### src/rtl/radix3_in_commutator.sv
// Radix-3 input commutator: buffers the first two thirds of each serial frame
// and emits (x[k], x[k+M], x[k+2M]) triplets while the final third streams in.
module radix3_in_commutator #(
  parameter int DW = 32,
  parameter int M  = 3,
  parameter int AW = 2
) (
  input  logic          clk,
  input  logic          rst,
  input  logic          in_valid,
  input  logic          in_sof,
  input  logic [DW-1:0] in_re,
  input  logic [DW-1:0] in_img,
  output logic          out_valid,
  output logic [DW-1:0] a_re,
  output logic [DW-1:0] a_img,
  output logic [DW-1:0] b_re,
  output logic [DW-1:0] b_img,
  output logic [DW-1:0] c_re,
  output logic [DW-1:0] c_img,
  output logic          frame_done,
  output logic          sof_err
);

  typedef enum logic [1:0] {FILL0, FILL1, PASS} state_t;

  state_t        state_q, state_d;
  logic [AW-1:0] k_q, k_d;
  logic          out_valid_q, out_valid_d;
  logic          frame_done_q, frame_done_d;
  logic          sof_err_q, sof_err_d;
  logic [DW-1:0] a_re_q, a_re_d, a_img_q, a_img_d;
  logic [DW-1:0] b_re_q, b_re_d, b_img_q, b_img_d;
  logic [DW-1:0] c_re_q, c_re_d, c_img_q, c_img_d;

  logic [DW-1:0] bank0_re  [2**AW];
  logic [DW-1:0] bank0_img [2**AW];
  logic [DW-1:0] bank1_re  [2**AW];
  logic [DW-1:0] bank1_img [2**AW];

  logic          bank0_we, bank1_we;
  logic [AW-1:0] bank0_addr;
  logic          last;

  assign last = (k_q == AW'(M - 1));

  always_comb begin
    state_d      = state_q;
    k_d          = k_q;
    out_valid_d  = 1'b0;
    frame_done_d = 1'b0;
    sof_err_d    = 1'b0;
    a_re_d       = a_re_q;
    a_img_d      = a_img_q;
    b_re_d       = b_re_q;
    b_img_d      = b_img_q;
    c_re_d       = c_re_q;
    c_img_d      = c_img_q;
    bank0_we     = 1'b0;
    bank1_we     = 1'b0;
    bank0_addr   = k_q;
    if (in_valid) begin
      if (in_sof && !(state_q == FILL0 && k_q == '0)) begin
        // Resync: the sof sample becomes bank0[0]; with M=1 that already completes FILL0.
        sof_err_d  = 1'b1;
        bank0_we   = 1'b1;
        bank0_addr = '0;
        if (M == 1) begin
          state_d = FILL1;
          k_d     = '0;
        end else begin
          state_d = FILL0;
          k_d     = AW'(1);
        end
      end else begin
        case (state_q)
          FILL0: begin
            bank0_we = 1'b1;
            k_d      = last ? '0 : k_q + AW'(1);
            if (last) state_d = FILL1;
          end
          FILL1: begin
            bank1_we = 1'b1;
            k_d      = last ? '0 : k_q + AW'(1);
            if (last) state_d = PASS;
          end
          PASS: begin
            out_valid_d  = 1'b1;
            frame_done_d = last;
            a_re_d       = bank0_re[k_q];
            a_img_d      = bank0_img[k_q];
            b_re_d       = bank1_re[k_q];
            b_img_d      = bank1_img[k_q];
            c_re_d       = in_re;
            c_img_d      = in_img;
            k_d          = last ? '0 : k_q + AW'(1);
            if (last) state_d = FILL0;
          end
          default: begin
            state_d = FILL0;
            k_d     = '0;
          end
        endcase
      end
    end
  end

  always_ff @(posedge clk or posedge rst) begin
    if (rst) begin
      state_q      <= FILL0;
      k_q          <= '0;
      out_valid_q  <= 1'b0;
      frame_done_q <= 1'b0;
      sof_err_q    <= 1'b0;
      a_re_q       <= '0;
      a_img_q      <= '0;
      b_re_q       <= '0;
      b_img_q      <= '0;
      c_re_q       <= '0;
      c_img_q      <= '0;
    end else begin
      state_q      <= state_d;
      k_q          <= k_d;
      out_valid_q  <= out_valid_d;
      frame_done_q <= frame_done_d;
      sof_err_q    <= sof_err_d;
      a_re_q       <= a_re_d;
      a_img_q      <= a_img_d;
      b_re_q       <= b_re_d;
      b_img_q      <= b_img_d;
      c_re_q       <= c_re_d;
      c_img_q      <= c_img_d;
    end
  end

  // Bank storage carries no reset; contents are only read after being written.
  always_ff @(posedge clk) begin
    if (bank0_we) begin
      bank0_re[bank0_addr]  <= in_re;
      bank0_img[bank0_addr] <= in_img;
    end
    if (bank1_we) begin
      bank1_re[k_q]  <= in_re;
      bank1_img[k_q] <= in_img;
    end
  end

  assign out_valid  = out_valid_q;
  assign frame_done = frame_done_q;
  assign sof_err    = sof_err_q;
  assign a_re       = a_re_q;
  assign a_img      = a_img_q;
  assign b_re       = b_re_q;
  assign b_img      = b_img_q;
  assign c_re       = c_re_q;
  assign c_img      = c_img_q;

endmodule

### config.mk
export PLATFORM = asap7
export DESIGN_NAME = radix3_in_commutator
export DESIGN_NICKNAME = d
export VERILOG_FILES = /design/src/rtl/radix3_in_commutator.sv
export SDC_FILE = /design/constraint.sdc
export NUM_CORES = 1
export LEC_CHECK = 0
export BUFFER_PORTS_ARGS = -buffer_cell BUFx2_ASAP7_75t_R
export CAP_MARGIN = 0
export CORE_AREA = 0.5 0.5 34.3 34.5
export CORNER = BC
export DETAILED_ROUTE_END_ITERATION = 10
export DIE_AREA = 0 0 34.8 35
export PLACE_DENSITY_LB_ADDON = 0.08
export SLEW_MARGIN = 20
export SYNTH_ARGS = -nofsm -noshare
export SYNTH_HDL_FRONTEND = slang
export SYNTH_SLANG_ARGS = --single-unit
export TNS_END_PERCENT = 5
### constraint.sdc
# times in ps, capacitances in fF
create_clock -name clk -period 420 [get_ports clk]
set_input_delay 63 -clock clk [delete_from_list [all_inputs] [get_ports clk]]
set_output_delay 63 -clock clk [all_outputs]
set_load 0.5 [all_outputs]
# ---- Word-level counts from Yosys, hierarchy flattened
# Memories as Yosys holds them, arrays and structs flattened. A register that Yosys moved wholly into a read port is not among the register bits.
# Index checks and enable logic that the tools add are counted.
dict set report word_totals {
  ff_bits 71
  ram_bits 512
  in_bits 68
  output_inout_bits 195
  elab_cells 55
  n_memories 4
}
# name depth word_bits read_ports rd_clocked_by_memory_dff write_ports line_no
set memory_table {}
lappend memory_table {bank0_img 4 32 1 1 1 37} ;# logic [DW-1:0] bank0_img [2**AW];
lappend memory_table {bank0_re 4 32 1 1 1 36} ;# logic [DW-1:0] bank0_re [2**AW];
lappend memory_table {bank1_img 4 32 1 1 1 39} ;# logic [DW-1:0] bank1_img [2**AW];
lappend memory_table {bank1_re 4 32 1 1 1 38} ;# logic [DW-1:0] bank1_re [2**AW];
dict set report classes {
  add_sub_neg 1
  n_eq_ne 6
  n_mux 28
  bitwise 1
  reduce_logical 8
}
# op count
set ops {}
lappend ops {{$mux 1} 18}
lappend ops {{$mux 2} 9}
lappend ops {{$ne 3x3->1 const B} 2}
lappend ops {{$pmux 2 s3} 1}
lappend ops {{$eq 2x2->1 const B} 2}
lappend ops {{$logic_not 2->1} 2}
lappend ops {{$reduce_and 4->1} 1}
lappend ops {{$ne 3x2->1 const B} 1}
lappend ops {{$reduce_and 3->1} 1}
lappend ops {{$reduce_or 3->1} 1}
lappend ops {{$add 2x1->2 const B} 1}
lappend ops {{$eq 2x1->1 const B} 1}
lappend ops {{$logic_and 1x1->1} 2}
lappend ops {{$logic_not 1->1} 1}
lappend ops {{$not 1->1} 1}

# ---- Longest topological paths before layout
# Gate-level depths: netlist of run 1.
dict set report depth {
  word_depth 8
  depth_mapped 7
  ltp_nobuf 4
}

# ---- Worst setup path after synthesis of run 1
# OpenSTA, ideal clock, no wires.
dict set report synth_path {
  path_kind {input to register}
  start {input in_sof}
  end {memory bank0_img[3][31]}
  setup_ps 15.1
  t_arrival_ps 188.1
  required_ps 404.9
  slack_ps 216.8
  cell_stages 7
  path_buffers 3
  path_cell_list {BUFx3 -> INVx2 -> AND4x1 -> BUFx3 -> BUFx3 -> AO21x1 -> OA21x2}
}
dict set report synth_between {
  elab_chain_len 5
  word_cells_on_any_way 7
  classes_between {6 x mux; 1 x reduce/logical}
}
# item line_no
set synth_rtl {}
lappend synth_rtl {{start: declaration} 11} ;# input logic in_sof,
lappend synth_rtl {{$logic_and 1x1->1 *} 63} ;# if (in_sof && !(state_q == FILL0 && k_q == '0)) begin
lappend synth_rtl {{$mux 1} 63}
lappend synth_rtl {{$mux 1} 62} ;# if (in_valid) begin
lappend synth_rtl {{$mux 1} 138} ;# if (bank0_we) begin
lappend synth_rtl {{$mux 1 (not written as such)} 140} ;# bank0_img[bank0_addr] <= in_img;
lappend synth_rtl {{end: declaration} 37}
# Every way passes the cells marked *; elsewhere a longest branch is shown, timed or not.

# ---- Worst setup path in the final report of run 1
dict set report layout_path {
  start {register k_q[0]}
  end {register b_img_q[15], in the netlist b_img[15], read port of bank1_img}
}
dict set report layout_between {
  elab_chain_len 6
}
# item line_no
set layout_rtl {}
lappend layout_rtl {{start: declaration} 28} ;# logic [AW-1:0] k_q, k_d;
lappend layout_rtl {{start signal: assignment} 123} ;# k_q <= k_d;
lappend layout_rtl {{$logic_not 2->1} 63}
lappend layout_rtl {{$logic_and 1x1->1} 63}
lappend layout_rtl {{$logic_not 1->1} 63}
lappend layout_rtl {{$logic_and 1x1->1} 63}
lappend layout_rtl {{$not 1->1 (no source line)} --}
lappend layout_rtl {{$reduce_and 3->1 (no source line)} --}
lappend layout_rtl {{end: declaration} 33} ;# logic [DW-1:0] b_re_q, b_re_d, b_img_q, b_img_d;
# Parallel ways exist; a longest one is shown, timed or not.
# A chain may end at the register's enable or synchronous reset.

==> out/results.tsv, run 1 <==
metric	value	unit
remaining number of nets flagged by the antenna check after routing	0	
Min-Delay Path Depth	2	
floorplan die height	35	um
WP data arrival	371	ps
Via density	7.50	
Critical Path Fanout Max	73	
first-pass GRT wire length	15900	um
clock sink count	711	
run status	finished, final reports clean	
number of failing setup endpoints in the final timing report	0	
highest ir drop seen on vdd	5.82	mV
global-route M2 utilization	26.4	%
power density over cell area	19100	mW/mm^2
area of all placed cells without fillers	490	sq um
Clock Latency Late Sink	77	ps
clock buffers created by TritonCTS	39	
number of vias after detailed routing	30300	
Hold Vio Cnt, Final	0	
Hold Crit Endpoint	bank1_re[2][24]	
gpl congestion	0.539	
number of nets in the finished design	3769	
type of the setup path with the least slack	reg2reg	
main area contributors after synthesis	DFFHQNx1 (33%), DFFASRHQNx1 (17%), AO21x1 (9.7%)	
Worst Tran Pin Value	230	ps
top cell type's share of synthesized area	32.9	%
kind of capture point of the worst setup path	register	
relative max-transition margin	28.3	%
total half-perimeter wirelength after legalization and detailed placement	6410	um
iteration count of the initial detailed-routing pass	4	
RSZ-0062 raised after global routing	false	
sequential area share after synthesis	49.6	%
combined buffer and inverter count along the critical path	2	
worst min-delay path class	in2reg	
IO Port Bufs	262	
Worst Path Required	479	ps
CTS tree	done	
Syn Inst Count	3444	
Mapped Avg Cell Area	0.132	sq um
crit-path cells	BUFx6f > BUFx16f > NAND2x1 > OA211x2 > OR3x1 > OA21x2	
Area growth, synth to finish	8.09	%
total number of H-tree levels	2	
largest area contributor in the netlist	DFFHQNx1	
clock-pin slew on the worst setup and hold paths	17	ps
num rows	125	
total of fill cells in the finished design	5784	
part of the cycle the worst path needs	74.1	%
drt drc	0	
fraction of layout cells with a size suffix above 1	30.7	%
initial standard-cell utilization of the core	39.8	%
post-synthesis register bit count	711	
worst-case clock buffer depth	3	
highest achievable clock rate	3210	MHz
Reg2Reg Depth	6	
pin count of the biggest net entering global routing	122	
Synth cell types	25	
hold slack	9.26	ps
routing layer with the top usage in global route	M2	
capturing point of the worst reg2reg path	b_img[15]	
most numerous cell types in the synthesized netlist	DFFHQNx1 (512), AO21x1 (500), INVx1 (456)	
Final Skew	8.87	ps
n_diodes	0	
leakage component of the power	284	nW
via count of the first global-routing pass	27500	
clock tree root buffer cell	BUFx8	
remaining global-route overflow	0	
synthesis warning total	1	
global routing usage on M3	20.4	%
R2R Setup Slk	109	ps
I/O Pins	263	
cell area after placement	472	sq um
kind of cell with the highest combined delay on the critical path	flip-flops	
HP Start	in_re[24]	
Maximum Capacitance Violations	0	
startpoint of the lowest-slack register-to-register path	k_q[0]	
Post-Route WL	10700	um
worst setup path startpoint	k_q[0]	
floorplan die width	34.8	um
Floorplan Core Area	0.00114	sq mm
post-synthesis instance area	453	sq um
gr usage total	10.3	%
die footprint	0.00122	sq mm
final count of pins violating max slew	0	
final routed wire length divided by cell count	2.65	um
peak per-stage delay on the critical path	87	ps
global routing usage on M4	2.16	%
type of origin of the critical path	register	
final critical-path required period	311	ps
number of DRC violations after detailed-routing iteration 0	653	
most frequent cell after synthesis	DFFHQNx1	
accumulated negative setup slack	0	ps
async set-reset flop share out of synthesis	28.0	%
# Post-CTS Setup Buffers	0	
Design Power	9.37	mW
most common flop cell mapped by yosys	DFFHQNx1	
CP max stage cell	DFFASRHQNx1	
## worst max path at each step
stage / end / slack, ps / cells past startpoint
2_1_floorplan: a_img[0] / 174 / 1
3_3_place_gp: b_re[13] / 101 / 7
3_5_place_dp: b_re[8] / 100 / 7
4_1_cts: bank0_re[3][20] / 116 / 5
5_1_grt: bank0_re[3][14] / 105 / 5
6_report: b_img[15] / 109 / 6
## layer usage
| metal | share of wire [%] | vias up | routed length (um) |
|---|---|---|---|
| M1 | - | 11400 | - |
| M2 | 44 | 17300 | 4720 |
| M3 | 47 | 1489 | 5020 |
| M4 | 7.1 | 212 | 765 |
| M5 | 2.0 | 0 | 218 |
| M6 | 0 | 0 | 0 |
| M7 | 0 | - | 0 |
## cells by family after synthesis
group	Yosys count	synth area share, %
simple gates	989	19.3
compound gates	971	21.1
buf+inv	772	10.0
flops	711	49.6
other cells	1	0.00965
## final cells by class
cell class              instances  area (sq um)  area share [%]
repair buffers                330          26.9            5.49
clock inverters                12         0.875           0.179
flip-flops and latches        711           225            45.9
clock buffers                  59          16.0            3.27
tie cells                     199          8.70            1.78
multi-input cells            1960           183            37.4
well taps                     313          9.13            1.86
inverters                     460          20.3            4.14
## stage by stage
stage / utilization (%) / setup WS [ps] / cells
after global routing: 43.0 / 105 / 4044
final: 43.0 / 109 / 4044
after detailed placement: 41.5 / 100 / 3969
after global placement: 41.5 / 101 / 3969
after floorplan: - / 174 / 3642
after CTS: 42.9 / 116 / 4042
## power breakdown
group / total [mW] / internal (mW) / switching [mW]
Sequential: 4.59 / 4.11 / 0.481
Clock: 2.01 / 1.08 / 0.931
Combinational: 2.77 / 1.57 / 1.19
Total: 9.37 / 6.76 / 2.61
## sequential cells by signal (all words and copies together) (netlist names)
name / flops
bank0_re: 128
bank1_re: 128
b_re: 32
b_img: 32
frame_done: 1
c_re: 32
out_valid: 1
bank0_img: 128
k_q: 2
a_re: 32
sof_err: 1
state_q: 2
a_img: 32
c_img: 32
bank1_img: 128
## timing repair
item / in CTS / in global routing
hold buffers: 2 / 0
hold endpoints to repair: 3 / 0
resized for setup: 0 / 0
## placed cells by master, fill, tap and decap left out, drive strengths merged
master	count
DFFHQN	512
OA211	257
NOR2	250
AO21	500
AND2	189
AND5	3
AND3	66
OR3	130
OA21	210
NAND2	268
DFFASRHQN	199
OR4	5
INV	472
BUF	389
AND4	3
OR2	72
OAI21	3
AO32	1
OR5	3
TIEHI	199
Power figures use the tool's default switching activity.
==> run 2: changes to the inputs <==
clock period = 260 ps   (was 420 ps; I/O delays follow)
==> out/results.tsv, run 2 (synthesis gave the netlist of run 1 again) <==
metric	value	unit
highest ir drop seen on vdd	6.91	mV
Final Skew	9.44	ps
num rows	125	
number of failing setup endpoints in the final timing report	0	
number of gates resized after CTS	0	
total number of H-tree levels	2	
WP data arrival	317	ps
number of vias after detailed routing	31200	
total area of sequential cells	225	sq um
type of origin of the critical path	register	
Via density	7.34	
via count of the first global-routing pass	28400	
footprint of the multi-input gates	183	sq um
part of the cycle the worst path needs	99.3	%
kind of capture point of the worst setup path	register	
Min-Delay Path Depth	4	
die footprint	0.00122	sq mm
worst min-delay path class	in2reg	
CP max stage cell	DFFASRHQNx1	
Critical Path Fanout Max	58	
R2R Setup Slk	2	ps
Hold Vio Cnt, Final	0	
clock tree root buffer cell	BUFx8	
n_diodes	0	
number of cells in the finished layout apart from fillers	4251	
commonest cells after routing, fill and taps aside	DFFHQNx1 (512), AO21x1 (500), INVx1 (456), BUFx2 (447), NAND2x1 (267)	
iteration count of the initial detailed-routing pass	5	
peak per-stage delay on the critical path	66	ps
RSZ-0062 raised after global routing	false	
floorplan die width	34.8	um
clock-pin slew on the worst setup and hold paths	18	ps
total of fill cells in the finished design	5801	
Post-Route WL	11200	um
number of DRC violations after detailed-routing iteration 0	767	
total half-perimeter wirelength after legalization and detailed placement	6590	um
clock sink count	711	
I/O Pins	263	
number of nets in the finished design	3976	
HP Start	in_re[28]	
Reg2Reg Depth	6	
startpoint of the lowest-slack register-to-register path	k_q[0]	
power density over cell area	29700	mW/mm^2
final count of pins violating max slew	0	
final routed wire length divided by cell count	2.64	um
crit-path most repeated cell	BUFx6f	
run status	finished, final reports clean	
Clock Latency Late Sink	76	ps
capturing point of the worst reg2reg path	b_re[7]	
final standard cell utilization of the core	44.4	%
relative max-transition margin	52.2	%
drt drc	0	
Area growth, synth to finish	11.5	%
first-pass GRT wire length	16600	um
IO Port Bufs	262	
worst setup margin	1.85	ps
gr usage total	10.8	%
Maximum Capacitance Violations	0	
most common cell after layout, fill and taps aside	DFFHQNx1	
pin count of the biggest net entering global routing	74	
CTS tree	done	
cell area after placement	477	sq um
fraction of layout cells with a size suffix above 1	34.3	%
highest achievable clock rate	3870	MHz
Hold Crit Endpoint	bank0_re[3][28]	
area of all placed cells without fillers	505	sq um
crit-path cells	BUFx6f > BUFx6f > NAND2x1 > OA211x2 > OR3x1 > OA21x2	
Worst Path Required	319	ps
worst-case clock buffer depth	3	
floorplan die height	35	um
number of placed cells counting well taps	4002	
remaining number of nets flagged by the antenna check after routing	0	
Floorplan Core Area	0.00114	sq mm
final critical-path required period	258	ps
initial standard-cell utilization of the core	39.8	%
type of the setup path with the least slack	reg2reg	
Placement Setup Slack	27.2	ps
gpl congestion	0.541	
remaining global-route overflow	0	
Worst Tran Pin Value	153	ps
clock buffers created by TritonCTS	39	
accumulated negative setup slack	0	ps
leakage component of the power	296	nW
==> run 2: power breakdown <==
| part | switching [mW] | leakage [nW] | internal (mW) |
|---|---|---|---|
| logic | 1.96 | 182 | 2.58 |
| registers | 0.776 | 99.6 | 6.64 |
| clock network | 1.49 | 14.7 | 1.55 |
| total | 4.23 | 296 | 10.8 |
==> run 2: timing repair <==
item	4_1_cts	5_1_grt
setup endpoints to repair	0	0
hold buffers	177	1
hold endpoints to repair	577	1
setup buffers	0	0
==> run 2: through the flow <==
| stage | hold WS (ps) | power, mW |
|---|---|---|
| floorplan | 43.6 | 11.2 |
| finish | 5.32 | 15.0 |
| CTS | 0.0329 | 15.1 |
| detailed placement | 44.5 | 12.0 |
| global placement | 44.5 | 12.0 |
| global route | 0.448 | 15.5 |
==> run 2: metal layers <==
metal,global-route usage [%],routed length (um)
M2,27.6,4910
M3,21.7,5290
M4,1.91,826
M5,1.32,179
M6,0,0
M7,0,0
==> run 2: worst max path at each step <==
stage	from	end	slack [ps]	depth (start not counted)
after CTS	state_q[1]	c_re[22]	27	4
final	k_q[0]	b_re[7]	2	6
after global placement	k_q[1]	bank1_img[2][8]	27	6
after global routing	k_q[0]	a_re[4]	5	6
after detailed placement	k_q[1]	bank1_img[2][8]	27	6
after floorplan	rst	a_img[0]	38	1
==> run 2: worst max-delay path: cells and delay by family (launching register included) <==
family,cells,cell delay (ps)
simple gates,2,39
flops,1,66
compound gates,2,40
buf+inv,2,51
==> run 2: cell type report <==
type	instances	share of cell area, %
clock buffers	57	2.83
tie cells	199	1.72
inverters	460	4.01
multi-input cells	1960	36.3
clock inverters	14	0.196
flip-flops and latches	711	44.5
well taps	313	1.81
repair buffers	537	8.72
==> run 3: changes to the inputs <==
ABC_AREA = 1   (was not set)
CORE_AREA = 0.5 0.5 39.5 39.7   (was 0.5 0.5 34.3 34.5)
DIE_AREA = 0 0 40 40.2   (was 0 0 34.8 35)
==> out/results.tsv, run 3 <==
metric	value	unit
length of routed M4 wiring	801	um
worst min-delay path class	in2reg	
first-pass GRT wire length	22100	um
number of vias after detailed routing	40000	
floorplan die height	40.2	um
power density over cell area	27300	mW/mm^2
remaining number of nets flagged by the antenna check after routing	0	
hold slack	7.73	ps
Worst Path Required	317	ps
gpl congestion	0.549	
CTS tree	done	
total number of H-tree levels	2	
post-synthesis register bit count	711	
WP data arrival	306	ps
length of routed M3 wiring	7270	um
global-route M2 utilization	28.9	%
synthesis warning total	1	
Hold Crit Endpoint	k_q[0]	
initial standard-cell utilization of the core	39.6	%
Reg2Reg Depth	7	
Floorplan Core Area	0.00152	sq mm
wire length the detailed router placed on M2	6770	um
most numerous cell types in the synthesized netlist	NAND2x1 (1096), INVx1 (779), OAI21x1 (516)	
HP Start	in_sof	
clock tree root buffer cell	BUFx8	
Clock Latency Late Sink	80	ps
drt drc	0	
Hold Vio Cnt, Final	0	
Synth cell types	23	
run status	finished, final reports clean	
number of failing setup endpoints in the final timing report	0	
total half-perimeter wirelength after legalization and detailed placement	9880	um
R2R Setup Slk	11	ps
part of the cycle the worst path needs	95.8	%
post-synthesis instance area	603	sq um
RSZ-0062 raised after global routing	false	
final critical-path required period	249	ps
leakage component of the power	381	nW
via count of the first global-routing pass	35400	
capturing point of the worst reg2reg path	c_img[2]	
top cell type's share of synthesized area	24.7	%
highest achievable clock rate	4010	MHz
num rows	145	
Min-Delay Path Depth	4	
Post-Route WL	15100	um
number of DRC violations after detailed-routing iteration 0	498	
clock sink count	711	
relative max-transition margin	41.9	%
clock-pin slew on the worst setup and hold paths	19	ps
type of the setup path with the least slack	reg2reg	
startpoint of the lowest-slack register-to-register path	state_q[1]	
worst-case clock buffer depth	3	
final count of pins violating max slew	0	
async set-reset flop share out of synthesis	28.0	%
Via density	7.22	
Critical Path Fanout Max	20	
most frequent cell after synthesis	NAND2x1	
kind of capture point of the worst setup path	register	
Worst Tran Pin Value	186	ps
Maximum Capacitance Violations	0	
routing layer with the top usage in global route	M2	
final standard cell utilization of the core	43.7	%
IO Port Bufs	262	
highest ir drop seen on vdd	9.20	mV
Final Skew	10.7	ps
final routed wire length divided by cell count	2.72	um
accumulated negative setup slack	0	ps
clock buffers created by TritonCTS	42	
global routing usage on M3	22.4	%
Mapped Avg Cell Area	0.128	sq um
iteration count of the initial detailed-routing pass	4	
pin count of the biggest net entering global routing	91	
main area contributors after synthesis	DFFHQNx1 (25%), NAND2x1 (16%), NAND3x1 (14%)	
global routing usage on M4	1.83	%
sequential area share after synthesis	37.2	%
fraction of layout cells with a size suffix above 1	13.8	%
most common flop cell mapped by yosys	DFFHQNx1	
most common cell after layout, fill and taps aside	NAND2x1	
floorplan die width	40	um
type of origin of the critical path	register	
Area growth, synth to finish	10.3	%
I/O Pins	263	
remaining global-route overflow	0	
largest area contributor in the netlist	DFFHQNx1	
die footprint	0.00161	sq mm
Syn Inst Count	4702	
commonest cells after routing, fill and taps aside	NAND2x1 (1093), INVx1 (776), OAI21x1 (516), AOI21x1 (514), NAND3x1 (513)	
gr usage total	11.2	%
number of nets in the finished design	5213	
n_diodes	0	
[run 3: cell types whose count changed in the layout (fill, tap and decap cells not counted), sizes merged, moves of 320 or more]
| cell | previous run | this run |
|---|---|---|
| AO21 | 500 | 2 |
| AOI21 | 0 | 514 |
| INV | 474 | 794 |
| NAND2 | 268 | 1098 |
| NAND3 | 0 | 514 |
| OAI21 | 3 | 516 |
[run 3: cell families (layout without fill, tap and decap cells)]
family / after synthesis / count (layout) / share of synthesized area, %
AND/OR/NAND/NOR: 1755 / 1755 / 31.7
other: 1 / 199 / 0.00725
buffers and inverters: 1202 / 1481 / 11.1
AO/OA/AOI/OAI: 1033 / 1033 / 20.0
flip-flops: 711 / 711 / 37.2
[run 3: where the power goes]
group | switching (mW) | internal, mW
clock | 1.58 | 1.78
sequential | 0.475 | 6.75
combinational | 4.93 | 2.66
[run 3: worst max-delay path, cell delays in order (launching register included)]
cell	delay [ps]
DFFASRHQNx1	62
INVx1	18
AND3x4	29
NAND2x2	18
BUFx6f	25
BUFx3	33
NAND2x1	13
NAND2x1	9
[run 3: timing repair]
item | in CTS | in global routing
setup buffers | 0 | 1
hold buffers | 115 | 0
setup endpoints to repair | 0 | 1
endpoints found under the hold margin | 607 | 0
resized for setup | 0 | 0
[run 3: through the flow]
stage / cells / setup slack [ps] / total power, mW / instance area (sq um)
3_3_place_gp: 5348 / 18.5 / 14.9 / 640
6_report: 5542 / 10.9 / 18.2 / 666
5_1_grt: 5542 / 1.67 / 18.9 / 666
4_1_cts: 5541 / 13.7 / 18.3 / 665
3_5_place_dp: 5348 / 19.5 / 15.0 / 640
2_1_floorplan: 4900 / 37.5 / 13.5 / 612
[run 3: how the worst max path moves through the flow]
stage / startpoint / cells after the start / slack (ps) / end
finish: state_q[1] / 7 / 11 / c_img[2]
global route: state_q[1] / 7 / 2 / c_img[2]
CTS: state_q[1] / 7 / 14 / c_img[2]
detailed placement: state_q[1] / 7 / 20 / c_img[2]
global placement: k_q[0] / 9 / 18 / bank0_re[1][26]
floorplan: rst / 1 / 38 / a_img[0]
[run 3: cell type report]
type / count / area [sq um]
Tap cell: 363 / 10.6
Tie cell: 199 / 8.70
Timing Repair Buffer: 621 / 57.1
Sequential cell: 711 / 225
Fill cell: 7949 / 859
Clock inverter: 12 / 0.846
Multi-Input combinational cell: 2788 / 312
Clock buffer: 66 / 16.5
Inverter: 782 / 34.6
[run 3: routing by layer]
layer  part of all wire (%)  vias up
M1                        -    15200
M2                       45    23200
M3                       48     1360
M4                      5.3      213
M5                      1.3        3
M6                    0.033        0
M7                        0        -
